The PDK used here is ASAP7 with modified .lib files: the timing, capacitance and power values were changed, while the .lef, .gds and wire RC files are unchanged. All results below are for the modified .lib, and differ from what the original PDK gives.

$ cat src/rtl/rank_enc_pkg.sv
// Shared types and default parameters for the rank-order encoder scheduler.
package rank_enc_pkg;

  localparam int DEF_IMAGE_SIZE  = 5;
  localparam int DEF_AER_ADDR_W  = 8;
  localparam int DEF_ADDR_BASE   = 0;
  localparam int DEF_ACK_TIMEOUT = 255;

  typedef enum logic [2:0] {
    IDLE   = 3'd0,
    START  = 3'd1,
    ENCODE = 3'd2,
    REQ    = 3'd3,
    REL    = 3'd4,
    FINISH = 3'd5
  } state_t;

endpackage

$ cat src/rtl/aer_sync2.sv
// Two-flop synchroniser for the asynchronous AER acknowledge; resets to 0.
module aer_sync2 (
  input  logic clk,
  input  logic rst_n,
  input  logic d,
  output logic q
);

  logic meta;

  // NOTE: sequential state uses non-blocking assignments so both flops sample the pre-edge values.
  always_ff @(posedge clk or negedge rst_n) begin
    if (!rst_n) begin
      meta <= 1'b0;
      q    <= 1'b0;
    end else begin
      meta <= d;
      q    <= meta;
    end
  end

endmodule

$ cat src/rtl/rank_enc_sched.sv
// Rank-order encoder scheduler: host image accept, encoder kick, 4-phase AER output.
// Optional per-phase ACK watchdog enabled by defining AER_TIMEOUT_EN.
module rank_enc_sched
  import rank_enc_pkg::*;
#(
  parameter int IMAGE_SIZE      = DEF_IMAGE_SIZE,
  parameter int IMAGE_SIZE_BITS = $clog2(IMAGE_SIZE),
  parameter int AER_ADDR_W      = DEF_AER_ADDR_W,
  parameter int ADDR_BASE       = DEF_ADDR_BASE,
  parameter int ACK_TIMEOUT     = DEF_ACK_TIMEOUT
) (
  input  logic                   CLK,
  input  logic                   RSTN,
  input  logic                   IMG_VALID,
  output logic                   IMG_READY,
  output logic                   ENC_START,
  input  logic                   ENC_FOUND,
  input  logic [IMAGE_SIZE_BITS:0] ENC_INDEX,
  input  logic                   ENC_DONE,
  output logic                   ENC_BUSY,
  output logic [AER_ADDR_W-1:0]  AEROUT_ADDR,
  output logic                   AEROUT_REQ,
  input  logic                   AEROUT_ACK,
  output logic [IMAGE_SIZE_BITS:0] EVT_CNT,
  output logic                   IMG_DONE,
  output logic                   ERR
);

  localparam int IDX_W = IMAGE_SIZE_BITS + 1;
  localparam logic [IDX_W-1:0]      CNT_MAX = IDX_W'(IMAGE_SIZE);
  localparam logic [AER_ADDR_W-1:0] BASE    = AER_ADDR_W'(ADDR_BASE);

  if (AER_ADDR_W < IDX_W || ACK_TIMEOUT < 1) begin : g_bad_cfg
    $error("rank_enc_sched: AER_ADDR_W too narrow or ACK_TIMEOUT < 1");
  end

  state_t state, state_nxt;
  logic   ack_s;
  logic   done_pend;
  logic   timeout;
  logic   evt_exit;

  aer_sync2 u_ack_sync (
    .clk   (CLK),
    .rst_n (RSTN),
    .d     (AEROUT_ACK),
    .q     (ack_s)
  );

`ifdef AER_TIMEOUT_EN
  localparam int TO_W = $clog2(ACK_TIMEOUT + 1);
  localparam logic [TO_W-1:0] TO_LAST = TO_W'(ACK_TIMEOUT - 1);

  logic [TO_W-1:0] to_cnt;

  // Counts cycles spent in the current handshake phase; restarts on any transition.
  always_ff @(posedge CLK or negedge RSTN) begin
    if (!RSTN)
      to_cnt <= '0;
    else if (state != state_nxt || !(state inside {REQ, REL}))
      to_cnt <= '0;
    else
      to_cnt <= to_cnt + 1'b1;
  end

  assign timeout = (state inside {REQ, REL}) && (to_cnt == TO_LAST);
`else
  assign timeout = 1'b0;
`endif

  assign evt_exit = ((state == REQ) && timeout) ||
                    ((state == REL) && (timeout || !ack_s));

  always_ff @(posedge CLK or negedge RSTN) begin
    if (!RSTN) state <= IDLE;
    else       state <= state_nxt;
  end

  always_comb begin
    state_nxt = state;
    unique case (state)
      IDLE:    if (IMG_VALID) state_nxt = START;
      START:   state_nxt = ENCODE;
      ENCODE:  if (ENC_FOUND)     state_nxt = REQ;
               else if (ENC_DONE) state_nxt = FINISH;
      REQ:     if (evt_exit)      state_nxt = done_pend ? FINISH : ENCODE;
               else if (ack_s)    state_nxt = REL;
      REL:     if (evt_exit)      state_nxt = done_pend ? FINISH : ENCODE;
      FINISH:  state_nxt = IDLE;
      default: state_nxt = IDLE;
    endcase
  end

  // NOTE: every output gets a default first so no path through the block infers a latch.
  always_comb begin
    IMG_READY  = 1'b0;
    ENC_START  = 1'b0;
    AEROUT_REQ = 1'b0;
    IMG_DONE   = 1'b0;
    unique case (state)
      IDLE:    IMG_READY  = 1'b1;
      START:   ENC_START  = 1'b1;
      REQ:     AEROUT_REQ = 1'b1;
      FINISH:  IMG_DONE   = 1'b1;
      default: ;
    endcase
  end

  always_ff @(posedge CLK or negedge RSTN) begin
    if (!RSTN) begin
      AEROUT_ADDR <= '0;
      ENC_BUSY    <= 1'b0;
      EVT_CNT     <= '0;
      ERR         <= 1'b0;
      done_pend   <= 1'b0;
    end else begin
      if (state == IDLE && IMG_VALID) begin
        EVT_CNT   <= '0;
        done_pend <= 1'b0;
      end
      // FOUND wins over a coincident DONE; the DONE is parked until the handshake ends.
      if (state == ENCODE && ENC_FOUND) begin
        AEROUT_ADDR <= BASE + AER_ADDR_W'(ENC_INDEX);
        ENC_BUSY    <= 1'b1;
        if (ENC_DONE) begin
          done_pend <= 1'b1;
          ERR       <= 1'b1;
        end
      end
      if ((state inside {REQ, REL}) && ENC_FOUND)
        ERR <= 1'b1;
      if (evt_exit) begin
        ENC_BUSY <= 1'b0;
        if (EVT_CNT != CNT_MAX) EVT_CNT <= EVT_CNT + 1'b1;
        if (timeout)            ERR     <= 1'b1;
      end
      if (state == FINISH) begin
        done_pend <= 1'b0;
        if (EVT_CNT != CNT_MAX) ERR <= 1'b1;
      end
    end
  end

endmodule

$ cat config.mk
export PLATFORM = asap7
export DESIGN_NAME = rank_enc_sched
export DESIGN_NICKNAME = d
export VERILOG_FILES = /design/src/rtl/rank_enc_pkg.sv /design/src/rtl/aer_sync2.sv /design/src/rtl/rank_enc_sched.sv
export SDC_FILE = /design/constraint.sdc
export NUM_CORES = 1
export LEC_CHECK = 0
export BUFFER_PORTS_ARGS = -buffer_cell BUFx2_ASAP7_75t_R
export CELL_PAD_IN_SITES_DETAIL_PLACEMENT = 1
export CELL_PAD_IN_SITES_GLOBAL_PLACEMENT = 2
export CORE_MARGIN = 1
export CORE_UTILIZATION = 35
export CORNER = TC
export DETAILED_ROUTE_END_ITERATION = 8
export GPL_ROUTABILITY_DRIVEN = 0
export PLACE_DENSITY_LB_ADDON = 0.1
export SLEW_MARGIN = 25
export SYNTH_ARGS = -nofsm -noshare
export SYNTH_HDL_FRONTEND = slang
export SYNTH_SLANG_ARGS = --single-unit
export TC_NLDM_LIB_FILES = /design/modified/asap7sc7p5t_AO_RVT_TT_nldm_211120.lib /design/modified/asap7sc7p5t_INVBUF_RVT_TT_nldm_220122.lib /design/modified/asap7sc7p5t_OA_RVT_TT_nldm_211120.lib /design/modified/asap7sc7p5t_SIMPLE_RVT_TT_nldm_211120.lib /design/modified/asap7sc7p5t_SEQ_RVT_TT_nldm_220123.lib
$ cat constraint.sdc
# times in ps, capacitances in fF
create_clock -name CLK -period 340 [get_ports CLK]
set_input_delay 68 -clock CLK [delete_from_list [all_inputs] [get_ports CLK]]
set_output_delay 68 -clock CLK [all_outputs]
set_load 0.5 [all_outputs]
$ cat asap7_excerpts/config.mk
# Excerpt of asap7/config.mk
# The design's config.mk overrides what is set with ?=.
export DONT_USE_CELLS          = *x1p*_ASAP7* *xp*_ASAP7*
export DONT_USE_CELLS          += SDF* ICG*
export IO_PLACER_H             ?= M4
export IO_PLACER_V             ?= M5
export MIN_ROUTING_LAYER       ?= M2
export MIN_CLK_ROUTING_LAYER   ?= M4
export MAX_ROUTING_LAYER       ?= M7
$ cat asap7_excerpts/tech.lef
# Excerpt of asap7/lef/asap7_tech_1x_201209.lef
LAYER M1
  TYPE ROUTING ;
  DIRECTION VERTICAL ;
  PITCH 0.036 ;
  WIDTH 0.018 ;
END M1
LAYER M2
  TYPE ROUTING ;
  DIRECTION HORIZONTAL ;
  WIDTH 0.018 ;
  PITCH 0.045 0.036 ;
END M2
LAYER M3
  TYPE ROUTING ;
  DIRECTION VERTICAL ;
  PITCH 0.036 ;
  WIDTH 0.018 ;
END M3
LAYER M4
  TYPE ROUTING ;
  DIRECTION HORIZONTAL ;
  PITCH 0.048 ;
  WIDTH 0.024 ;
END M4
LAYER M5
  TYPE ROUTING ;
  DIRECTION VERTICAL ;
  PITCH 0.048 ;
  WIDTH 0.024 ;
END M5
LAYER M6
  TYPE ROUTING ;
  DIRECTION HORIZONTAL ;
  PITCH 0.064 ;
  WIDTH 0.032 ;
END M6
LAYER M7
  TYPE ROUTING ;
  DIRECTION VERTICAL ;
  PITCH 0.064 ;
  WIDTH 0.032 ;
  TYPE ROUTING ;
  DIRECTION VERTICAL ;
END M7
# Excerpt of asap7/lef/asap7sc7p5t_28_R_1x_220121a.lef
SITE asap7sc7p5t
  CLASS CORE ;
  SIZE 0.054 BY 0.270 ;
END asap7sc7p5t
$ cat asap7_excerpts/setRC.tcl
# Excerpt of asap7/setRC.tcl
# Resistance in kohm and capacitance in fF, per um of wire. Final timing uses extracted values instead.
set_layer_rc -layer M2 -resistance 4.62311E-02 -capacitance 1.84542E-01
set_layer_rc -layer M3 -resistance 3.63251E-02 -capacitance 1.53955E-01
set_layer_rc -layer M4 -resistance 2.03083E-02 -capacitance 1.89434E-01
set_layer_rc -layer M5 -resistance 1.93005E-02 -capacitance 1.71593E-01
set_layer_rc -layer M6 -resistance 1.18619E-02 -capacitance 1.76146E-01
set_layer_rc -layer M7 -resistance 1.25311E-02 -capacitance 1.47030E-01
set_wire_rc -signal -resistance 3.23151E-02 -capacitance 1.73323E-01
set_wire_rc -clock -resistance 5.13971E-02 -capacitance 1.44549E-01
$ cat asap7_excerpts/modified/cells.lib
/* modified .lib (not the original values) */
/* Excerpt of the modified library that the flow read. It holds, for a selection of cell families,
   the type with the most total area after synthesis. It also covers part of the worst setup path
   after synthesis. Some of that path's arcs have their delay table, with only the index points near
   the path's slews and loads. Where several tables fit an arc's edges, the slowest sets its delay;
   tables that set no delay on this path are left out. The other tables are samples, cut to their
   first index points. Units and nominal conditions, the same in each file, are given once. Other
   cells, attributes and tables are omitted. */
/* /design/modified/asap7sc7p5t_AO_RVT_TT_nldm_211120.lib (modified) */
library (asap7sc7p5t_AO_RVT_TT_nldm_211120) {
  delay_model : table_lookup;
  capacitive_load_unit (1,ff);
  leakage_power_unit : "1pW";
  time_unit : "1ps";
  voltage_unit : "1V";
  nom_voltage : 0.7;
  lu_table_template (delay_template_7x7_x1) {
    variable_1 : input_net_transition;
    variable_2 : total_output_net_capacitance;
  }
  power_lut_template (power_template_7x7_x1) {
    variable_1 : input_transition_time;
    variable_2 : total_output_net_capacitance;
  }
  cell (AO21x1_ASAP7_75t_R) {
    area : 0.08748;
    leakage_power () {
      value : 143.173;
    }
    pin (Y) {
      direction : output;
      function : "(A1 * A2) + (B)";
      max_capacitance : 46.08;
      timing () {
        related_pin : "A2";
        timing_sense : positive_unate;
        timing_type : combinational;
        cell_fall (delay_template_7x7_x1) {
          index_1 ("20, 40, 80");
          index_2 ("0.72, 1.44");
          values ( \
            "17.7373, 20.0263", \
            "21.4898, 23.8771", \
            "26.7023, 29.1699" \
          );
        }
      }
      internal_power () {
        related_pin : "B";
        when : "(!A1 * !A2)";
        rise_power (power_template_7x7_x1) {
          index_1 ("5, 10, 20");
          index_2 ("0.72, 1.44");
          values ( \
            "0.132404, 0.137715", \
            "0.126955, 0.131965", \
            "0.121615, 0.125838" \
          );
        }
      }
    }
    pin (A1) {
      direction : input;
      capacitance : 0.572706;
    }
    pin (A2) {
      direction : input;
      capacitance : 0.587121;
    }
    pin (B) {
      direction : input;
      capacitance : 0.587859;
    }
  }
}
/* /design/modified/asap7sc7p5t_INVBUF_RVT_TT_nldm_220122.lib (modified) */
library (asap7sc7p5t_INVBUF_RVT_TT_nldm_211120) {
  lu_table_template (delay_template_7x7_x1) {
    variable_1 : input_net_transition;
    variable_2 : total_output_net_capacitance;
  }
  power_lut_template (power_template_7x7_x1) {
    variable_1 : input_transition_time;
    variable_2 : total_output_net_capacitance;
  }
  cell (BUFx2_ASAP7_75t_R) {
    area : 0.0729;
    leakage_power () {
      value : 87.3126;
    }
    pin (Y) {
      direction : output;
      function : "A";
      max_capacitance : 92.16;
      timing () {
        related_pin : "A";
        timing_sense : positive_unate;
        timing_type : combinational;
        cell_rise (delay_template_7x7_x1) {
          index_1 ("5, 10, 20");
          index_2 ("1.44, 2.88");
          values ( \
            "11.3118, 13.5265", \
            "12.4992, 14.6674", \
            "14.6571, 16.8399" \
          );
        }
      }
    }
    pin (A) {
      direction : input;
      capacitance : 0.400709;
    }
  }
  cell (INVx1_ASAP7_75t_R) {
    area : 0.04374;
    leakage_power () {
      value : 56.7863;
    }
    pin (Y) {
      direction : output;
      function : "!A";
      max_capacitance : 46.08;
      timing () {
        related_pin : "A";
        timing_sense : negative_unate;
        timing_type : combinational;
        cell_rise (delay_template_7x7_x1) {
          index_1 ("5, 10");
          index_2 ("0.72, 1.44, 2.88");
          values ( \
            "7.87415, 11.219, 17.7561", \
            "9.91727, 13.2421, 19.7367" \
          );
        }
      }
      internal_power () {
        related_pin : "A";
        rise_power (power_template_7x7_x1) {
          index_1 ("5, 10");
          index_2 ("0.72, 1.44");
          values ( \
            "0.159265, 0.163432", \
            "0.15227, 0.156202" \
          );
        }
      }
    }
    pin (A) {
      direction : input;
      capacitance : 0.539337;
    }
  }
}
/* /design/modified/asap7sc7p5t_OA_RVT_TT_nldm_211120.lib (modified) */
library (asap7sc7p5t_OA_RVT_TT_nldm_211120) {
  lu_table_template (delay_template_7x7_x1) {
    variable_1 : input_net_transition;
    variable_2 : total_output_net_capacitance;
  }
  cell (OA21x2_ASAP7_75t_R) {
    area : 0.10206;
    leakage_power () {
      value : 122.697;
    }
    pin (Y) {
      direction : output;
      function : "(A1 * B) + (A2 * B)";
      max_capacitance : 92.16;
      timing () {
        related_pin : "B";
        timing_sense : positive_unate;
        timing_type : combinational;
        when : "(A1 * !A2)";
        cell_fall (delay_template_7x7_x1) {
          index_1 ("5, 10");
          index_2 ("1.44, 2.88, 5.76");
          values ( \
            "10.9908, 12.9328, 16.2828", \
            "12.1616, 14.1018, 17.451" \
          );
        }
      }
    }
    pin (A1) {
      direction : input;
      capacitance : 0.488122;
    }
    pin (A2) {
      direction : input;
      capacitance : 0.514704;
    }
    pin (B) {
      direction : input;
      capacitance : 0.503936;
    }
  }
}
/* /design/modified/asap7sc7p5t_SIMPLE_RVT_TT_nldm_211120.lib (modified) */
library (asap7sc7p5t_SIMPLE_RVT_TT_nldm_211120) {
  lu_table_template (delay_template_7x7_x1) {
    variable_1 : input_net_transition;
    variable_2 : total_output_net_capacitance;
  }
  cell (AND3x1_ASAP7_75t_R) {
    area : 0.08748;
    leakage_power () {
      value : 80.608;
    }
    pin (Y) {
      direction : output;
      function : "(A * B * C)";
      max_capacitance : 46.08;
      timing () {
        related_pin : "A";
        timing_sense : positive_unate;
        timing_type : combinational;
        cell_rise (delay_template_7x7_x1) {
          index_1 ("5, 10, 20");
          index_2 ("0.72, 1.44");
          values ( \
            "15.9893, 18.7505", \
            "16.9353, 19.731", \
            "19.0275, 21.7428" \
          );
        }
      }
    }
    pin (A) {
      direction : input;
      capacitance : 0.572062;
    }
    pin (B) {
      direction : input;
      capacitance : 0.536425;
    }
    pin (C) {
      direction : input;
      capacitance : 0.535721;
    }
  }
  cell (NAND2x1_ASAP7_75t_R) {
    area : 0.08748;
    leakage_power () {
      value : 63.8648;
    }
    pin (Y) {
      direction : output;
      function : "(!A) + (!B)";
      max_capacitance : 46.08;
    }
    pin (A) {
      direction : input;
      capacitance : 0.792146;
    }
    pin (B) {
      direction : input;
      capacitance : 0.792265;
    }
  }
  cell (NAND3x1_ASAP7_75t_R) {
    area : 0.16038;
    pin (Y) {
      direction : output;
      function : "(!A) + (!B) + (!C)";
      max_capacitance : 46.08;
      timing () {
        related_pin : "B";
        timing_sense : negative_unate;
        timing_type : combinational;
        cell_rise (delay_template_7x7_x1) {
          index_1 ("5, 10");
          index_2 ("0.72, 1.44");
          values ( \
            "13.679, 17.0012", \
            "15.4869, 18.8619" \
          );
        }
      }
    }
    pin (A) {
      direction : input;
      capacitance : 1.03486;
    }
    pin (B) {
      direction : input;
      capacitance : 1.00826;
    }
    pin (C) {
      direction : input;
      capacitance : 0.9664;
    }
  }
  cell (NOR2x1_ASAP7_75t_R) {
    area : 0.08748;
    leakage_power () {
      value : 90.2691;
    }
    pin (Y) {
      direction : output;
      function : "(!A * !B)";
      max_capacitance : 46.08;
      timing () {
        related_pin : "A";
        timing_sense : negative_unate;
        timing_type : combinational;
        cell_rise (delay_template_7x7_x1) {
          index_1 ("5, 10");
          index_2 ("0.72, 1.44, 2.88");
          values ( \
            "9.97086, 12.985, 18.923", \
            "11.5862, 14.6242, 20.593" \
          );
        }
      }
    }
    pin (A) {
      direction : input;
      capacitance : 0.720979;
    }
    pin (B) {
      direction : input;
      capacitance : 0.73237;
    }
  }
  cell (OR3x1_ASAP7_75t_R) {
    area : 0.08748;
    leakage_power () {
      value : 89.8957;
    }
    pin (Y) {
      direction : output;
      function : "(A) + (B) + (C)";
      max_capacitance : 46.08;
      timing () {
        related_pin : "C";
        timing_sense : positive_unate;
        timing_type : combinational;
        cell_fall (delay_template_7x7_x1) {
          index_1 ("5, 10");
          index_2 ("0.72, 1.44, 2.88");
          values ( \
            "23.7665, 26.8053, 31.8557", \
            "24.7129, 27.7702, 32.8278" \
          );
        }
      }
    }
    pin (A) {
      direction : input;
      capacitance : 0.532358;
    }
    pin (B) {
      direction : input;
      capacitance : 0.497756;
    }
    pin (C) {
      direction : input;
      capacitance : 0.498013;
    }
  }
  cell (TIEHIx1_ASAP7_75t_R) {
    area : 0.04374;
    leakage_power () {
      value : 0.587478;
    }
    pin (H) {
      direction : output;
      function : "1";
    }
  }
  cell (XNOR2x2_ASAP7_75t_R) {
    area : 0.16038;
    leakage_power () {
      value : 257.825;
    }
    pin (Y) {
      direction : output;
      function : "(A * B) + (!A * !B)";
      max_capacitance : 92.16;
      timing () {
        related_pin : "A";
        timing_sense : positive_unate;
        timing_type : combinational;
        when : "B";
        cell_rise (delay_template_7x7_x1) {
          index_1 ("5, 10, 20");
          index_2 ("1.44, 2.88");
          values ( \
            "25.4723, 29.7711", \
            "26.8153, 31.1136", \
            "29.4304, 33.7144" \
          );
        }
      }
    }
    pin (A) {
      direction : input;
      capacitance : 0.719765;
    }
    pin (B) {
      direction : input;
      capacitance : 0.695858;
    }
  }
}
/* /design/modified/asap7sc7p5t_SEQ_RVT_TT_nldm_220123.lib (modified) */
library (asap7sc7p5t_SEQ_RVT_TT_nldm_220123) {
  lu_table_template (delay_template_7x7) {
    variable_1 : input_net_transition;
    variable_2 : total_output_net_capacitance;
  }
  power_lut_template (passive_power_template_7x1) {
    variable_1 : input_transition_time;
  }
  cell (DFFASRHQNx1_ASAP7_75t_R) {
    area : 0.37908;
    leakage_power () {
      value : 222.187;
    }
    pin (QN) {
      direction : output;
      function : "IQN";
      max_capacitance : 46.08;
      timing () {
        related_pin : "CLK";
        timing_sense : non_unate;
        timing_type : rising_edge;
        cell_rise (delay_template_7x7) {
          index_1 ("5, 10");
          index_2 ("0.72, 1.44, 2.88");
          values ( \
            "41.5417, 45.7428, 52.6513", \
            "42.9387, 47.1384, 54.0516" \
          );
        }
      }
    }
    pin (CLK) {
      direction : input;
      capacitance : 0.416609;
      internal_power () {
        when : "(!D * !RESETN * !SETN * !QN)";
        rise_power (passive_power_template_7x1) {
          index_1 ("5, 10, 20");
          values ( \
            "0.317747, 0.314289, 0.308481" \
          );
        }
      }
    }
    pin (D) {
      direction : input;
      capacitance : 0.505511;
    }
    pin (RESETN) {
      direction : input;
      capacitance : 0.665811;
    }
    pin (SETN) {
      direction : input;
      capacitance : 0.971505;
    }
    ff (IQN,IQNN) {
      clear : "!SETN";
      clocked_on : "CLK";
      next_state : "!D";
      preset : "!RESETN";
    }
  }
}
(results with the modified .lib)
# Word level (Yosys, flattened, before mapping)
# Cells that the tools add are included.
[classes] add_sub_neg=1 eq_ne=10 mux=26 n_reduce_logical=9
[ops] op="2-to-1 mux 3 bit" count=7
[ops] op="2-to-1 mux 1 bit" count=15
[ops] op="one-hot mux 3 bit (5 select lines)" count=1
[ops] op="2-to-1 mux 4 bit" count=3
[ops] op="== test 3 x 2 -> 1 bit, second input constant" count=2
[ops] op="== test 3 bit, second input constant" count=2
[ops] op="adder 4 x 1 -> 4 bit, second input constant" count=1
[ops] op="logical AND 1 bit" count=4
[ops] op="!= test 4 x 3 -> 1 bit, second input constant" count=1
[ops] op="AND reduction 4 bit" count=1
[ops] op="nonzero test 2 bit" count=2
[ops] op="== test 3 x 1 -> 1 bit, second input constant" count=1
[ops] op="logical NOT 3 bit" count=1
[ops] op="!= test 3 x 1 -> 1 bit, second input constant" count=1
[ops] op="!= test 3 bit, second input constant" count=1
[ops] op="!= test 2 x 1 -> 1 bit, second input constant" count=1
[ops] op="!= test 2 bit, second input constant" count=1
[ops] op="logical NOT 1 bit" count=1
[totals] register_bits=16 in_bits=10 word_cells=54

# Logic depth before layout (Yosys ltp)
[logic_depth] depth_word=6 mapped_depth=6

# Cells and area by module
# A second synthesis with hierarchy kept.
[unflattened] hier_cells=106 hier_area_um2=14.011
[modules_own_cells] module="rank_enc_sched" instances=1 cells_per_inst=101 area_per_inst_um2=13.035
[modules_own_cells] module="aer_sync2" instances=1 cells_per_inst=5 area_per_inst_um2=0.977

# Worst setup path after synthesis
# OpenSTA, ideal clock, no wires.
[synth_path] path_type="in2reg" start="in ENC_DONE" end="reg state[1]" t_arrival_ps=163.7 required_ps=317.5 slack_ps=153.7 cell_stages=5 path_cell_list="OR3x1 > OA21x2 > OR3x1 > AO21x1 > NAND3x1"
[synth_between] elab_chain_cells=2
[synth_rtl] element="start, declared" line_no="rank_enc_sched.sv:19" rtl="input logic ENC_DONE,"
[synth_rtl] element="!= test 3 bit (no line)"
[synth_rtl] element="AND reduction 4 bit (no line)"
[synth_rtl] element="end signal, assigned" line_no="rank_enc_sched.sv:76" rtl="else state <= state_nxt;"
[synth_rtl] element="end, declared" line_no="rank_enc_sched.sv:37" rtl="state_t state, state_nxt;"
# No other way between the ends.
# A chain may end at the register's enable or synchronous reset.

# Worst setup path after layout
[layout_path] start="reg state[0]" end="out IMG_DONE"
[layout_between] elab_chain_cells=2
[layout_rtl] element="== test 3 bit" line_no="rank_enc_sched.sv:100" rtl="unique case (state)"
[layout_rtl] element="2-to-1 mux 1 bit" line_no="rank_enc_sched.sv:100"
[layout_rtl] element="end, declared" line_no="rank_enc_sched.sv:25" rtl="output logic IMG_DONE,"
# No other way between the ends.

# Cells and area after synthesis, for the excerpt's cell types
[synth_cell_usage] cell="DFFASRHQNx1" count=16 area_um2=6.065
[synth_cell_usage] cell="AO21x1" count=11 area_um2=0.962
[synth_cell_usage] cell="INVx1" count=16 area_um2=0.700
[synth_cell_usage] cell="NOR2x1" count=7 area_um2=0.612
[synth_cell_usage] cell="BUFx2" count=8 area_um2=0.583
[synth_cell_usage] cell="AND3x1" count=5 area_um2=0.437
[synth_cell_usage] cell="OR3x1" count=5 area_um2=0.437
[synth_cell_usage] cell="OA21x2" count=4 area_um2=0.408
[synth_cell_usage] cell="NAND2x1" count=3 area_um2=0.262
[synth_cell_usage] cell="NAND3x1" count=1 area_um2=0.160
[synth_cell_usage] cell="XNOR2x2" count=1 area_um2=0.160
[synth_cell_usage] cell="TIEHIx1" count=1 area_um2=0.044
[synth_cell_usage] cell="types not in the excerpt (14)" count=22 area_um2=2.449
[synth_cell_usage] cell="total" count=100 area_um2=13.282

# Cell delays on the worst setup path before layout
# OpenSTA, ideal clock, no wires.
[synth_launch] path_type="in2reg" input_arrival_ps=68.0
[synth_path_arcs] cell="OR3x1" pins="C to Y" edges="fall to fall" in_slew_ps=0.0 load_cap_fF=0.50 cell_delay_ps=21.9
[synth_path_arcs] cell="OA21x2" pins="B to Y" edges="fall to fall" in_slew_ps=8.9 load_cap_fF=0.50 cell_delay_ps=10.6
[synth_path_arcs] cell="OR3x1" pins="C to Y" edges="fall to fall" in_slew_ps=5.3 load_cap_fF=2.50 cell_delay_ps=30.6
[synth_path_arcs] cell="AO21x1" pins="A2 to Y" edges="fall to fall" in_slew_ps=20.1 load_cap_fF=0.97 cell_delay_ps=18.5
[synth_path_arcs] cell="NAND3x1" pins="B to Y" edges="fall to rise" in_slew_ps=8.9 load_cap_fF=0.51 cell_delay_ps=14.1
[synth_capture] t_arrival_ps=163.7 required_ps=317.5 slack_ps=153.7

(results with the modified .lib)
==> metrics.txt <==
worst r2r dst=state[1]$_DFFE_PN0P_; share of post-route cells with drive strength above 1=roughly 28%; H-tree levels=1; DR iter-0 viols=12; Hold-fix buffers, CTS=0; slowest stage delay, CP=70 ps; Final Max Slew Viols=0; DR WL/cell=1.539 um; worst slew pin tran=approximately 71 ps; FF+latch area=6.065 um^2; crit path max-delay cell type=DFFASRHQNx1; Setup crit start=state[0]$_DFFE_PN0P_; setup_tns=0 ps; endpoints failing hold=0; Finished Layout Cells=between 150 and 200; total track usage=under 10%; area occupied by multi-input gates=5.555 um^2; CTS root buf=BUFx2; n_diodes=0; detailed-route DRC error count=0; Reg clk slew, reported paths=approximately 17 ps; dpl cells=175; drt pass-1 iters=2; nets@finish=~150; normalized max-slew margin=between 70% and 80%; Hold Crit Class=input port to asynchronous set/reset pin; Ys Warns=1; P_leak=8.621 nW; cts repair resizes=0; Clock Latency Late Sink=26 ps; Die Area=66.59 um^2; number of global-route vias before repair=between 900 and 1000; Cells after Synth=100; worst r2r src=state[1]$_DFFE_PN0P_; Synth Register Bits=16; status=finished clean; worst vdd ir=approximately 3.4 mV; Worst setup SP type=flop; first-pass GRT wire length=between 400 and 500 um; placed instance area=~16 um^2; post-synthesis cell type count=26; RSZ-0062 raised after global routing=no; Via density=approximately 5.3; post-layout min period=about 230 ps; Critical Path, Cell by Cell=INVx1, AND3x1, BUFx2; Seq/Total Area, Yosys=45.66%; Setup CP Type=flop to primary output; DP Worst Slack=about 110 ps; num rows=22; Max Clk Rate=approximately 4300 MHz; die width=8.160 um; Cell Area, Synth=approximately 13 um^2; final hold slack=~40 ps; PnR worst setup slack=about 110 ps; dpl hpwl=between 200 and 250 um; Worst Path Arrival=~170 ps; I/O Buffers=23; CTS tree=built; crit path to=IMG_DONE; Layout Utilization=a little under half; Final ANT Viol Nets=0; CTS Sinks=16; Num CTS Buffers=3; largest net degree at the start of global routing=17; total power=between 0.2 and 0.3 mW; Worst Setup End Kind=primary output; postcts setup bufs=0; Area Overhead vs Synth=23.71%; cell family with most CP delay=flip-flops; via count=949; design area=roughly 16 um^2; Max clock buf depth=2; chip height=between 8 and 9 um; CORE AREA=36.25 um^2; Syn Area/Cell=~0.13 um^2; Power Density=between 15000 and 20000 nW/um^2; required time worst endpoint=roughly 270 ps; Max-Cap Viols=0; WP depth=3; skew final=approximately 1.3 ps; fill count=270; Critical Path Fanout Max=9; reg-to-reg setup timing slack=114 ps; FF-to-FF path depth=5; Final Routed Wirelength=274 um; Crit path buffers/inverters=2; total congestion overflow=0; I/O pin count=28; Final Setup Violations=0; fin crit share=between 60% and 70%; Initial Utilization=between 30% and 40%
state kept, by name, summed over array words and instances (netlist names):
name and count:
u_ack_sync.q 1, AEROUT_ADDR 4, done_pend 1, u_ack_sync.meta 1, state 3, ENC_BUSY 1
EVT_CNT 4, ERR 1
worst min-delay path by stage:
| stage | endpoint |
|---|---|
| after floorplan | u_ack_sync.q$_DFF_PN0_ |
| after global placement | u_ack_sync.q$_DFF_PN0_ |
| after detailed placement | u_ack_sync.q$_DFF_PN0_ |
| after CTS | u_ack_sync.meta$_DFF_PN0_ |
| after global routing | u_ack_sync.meta$_DFF_PN0_ |
| final | EVT_CNT[3]$_DFF_PN0_ |
cell usage in the layout, fill, tap and decap left out, drive strengths merged, types with 4 or more instances in the layout:
cell	Yosys	layout
AND2	4	4
TIEHI	1	16
OR3	5	5
OA21	4	4
NOR2	7	7
INV	17	17
BUF	10	26
TIELO	1	4
DFFASRHQN	16	16
AND3	5	5
AO21	11	11
power by group:
group / switching, mW / internal (mW)
Sequential: 0.0237 / 0.0943
Combinational: 0.0564 / 0.0776
Clock: 0.0148 / 0.00906
Total: 0.0949 / 0.181
area by class of cell:
cell class	instances	area share, %
sequential	16	36.91
inverter	17	4.614
multi-input combinational	55	33.81
tap	44	7.808
timing repair buffer	23	10.20
tie	20	5.324
clock buffer	3	1.331
routing by layer:
layer,global-route usage (%),routed length (um),up-vias,part of all wire [%]
M3,9.880,122,46,45
M1,-,-,374,-
M5,2.794,17,0,6.2
M4,2.043,21,19,7.7
M6,0,0,0,0
M2,11.64,112,510,41
M7,0,0,-,0
logic make-up after synthesis:
family          share of synthesized area (%)
compound gates                          20.42
xor+xnor                                1.207
buf+inv                                 11.86
flops                                   45.66
other cells                            0.6586
simple gates                            20.20
synthesized netlist by cell type:
master | number | share of area (%)
NOR2x1 | 7 | 4.6
BUFx6f | 1 | 1.1
AO32x1 | 3 | 2.6
OR3x1 | 5 | 3.3
OAI21x1 | 1 | 0.88
DFFASRHQNx1 | 16 | 46
TIEHIx1 | 1 | 0.33
AND2x2 | 4 | 2.6
AND4x1 | 2 | 1.5
AO21x1 | 11 | 7.2
OA21x2 | 4 | 3.1
NAND2x1 | 3 | 2.0
XNOR2x2 | 1 | 1.2
BUFx3 | 1 | 0.66
AND3x1 | 5 | 3.3
AO22x1 | 2 | 2.0
INVx1 | 16 | 5.3
AOI22x1 | 1 | 1.1
AND4x2 | 1 | 0.88
BUFx2 | 8 | 4.4
INVx2 | 1 | 0.44
NAND3x1 | 1 | 1.2
TIELOx1 | 1 | 0.33
AOI21x1 | 1 | 0.88
AOI211x1 | 2 | 2.6
OR4x1 | 1 | 0.77
Note: power is estimated with default switching activity, not from simulation.
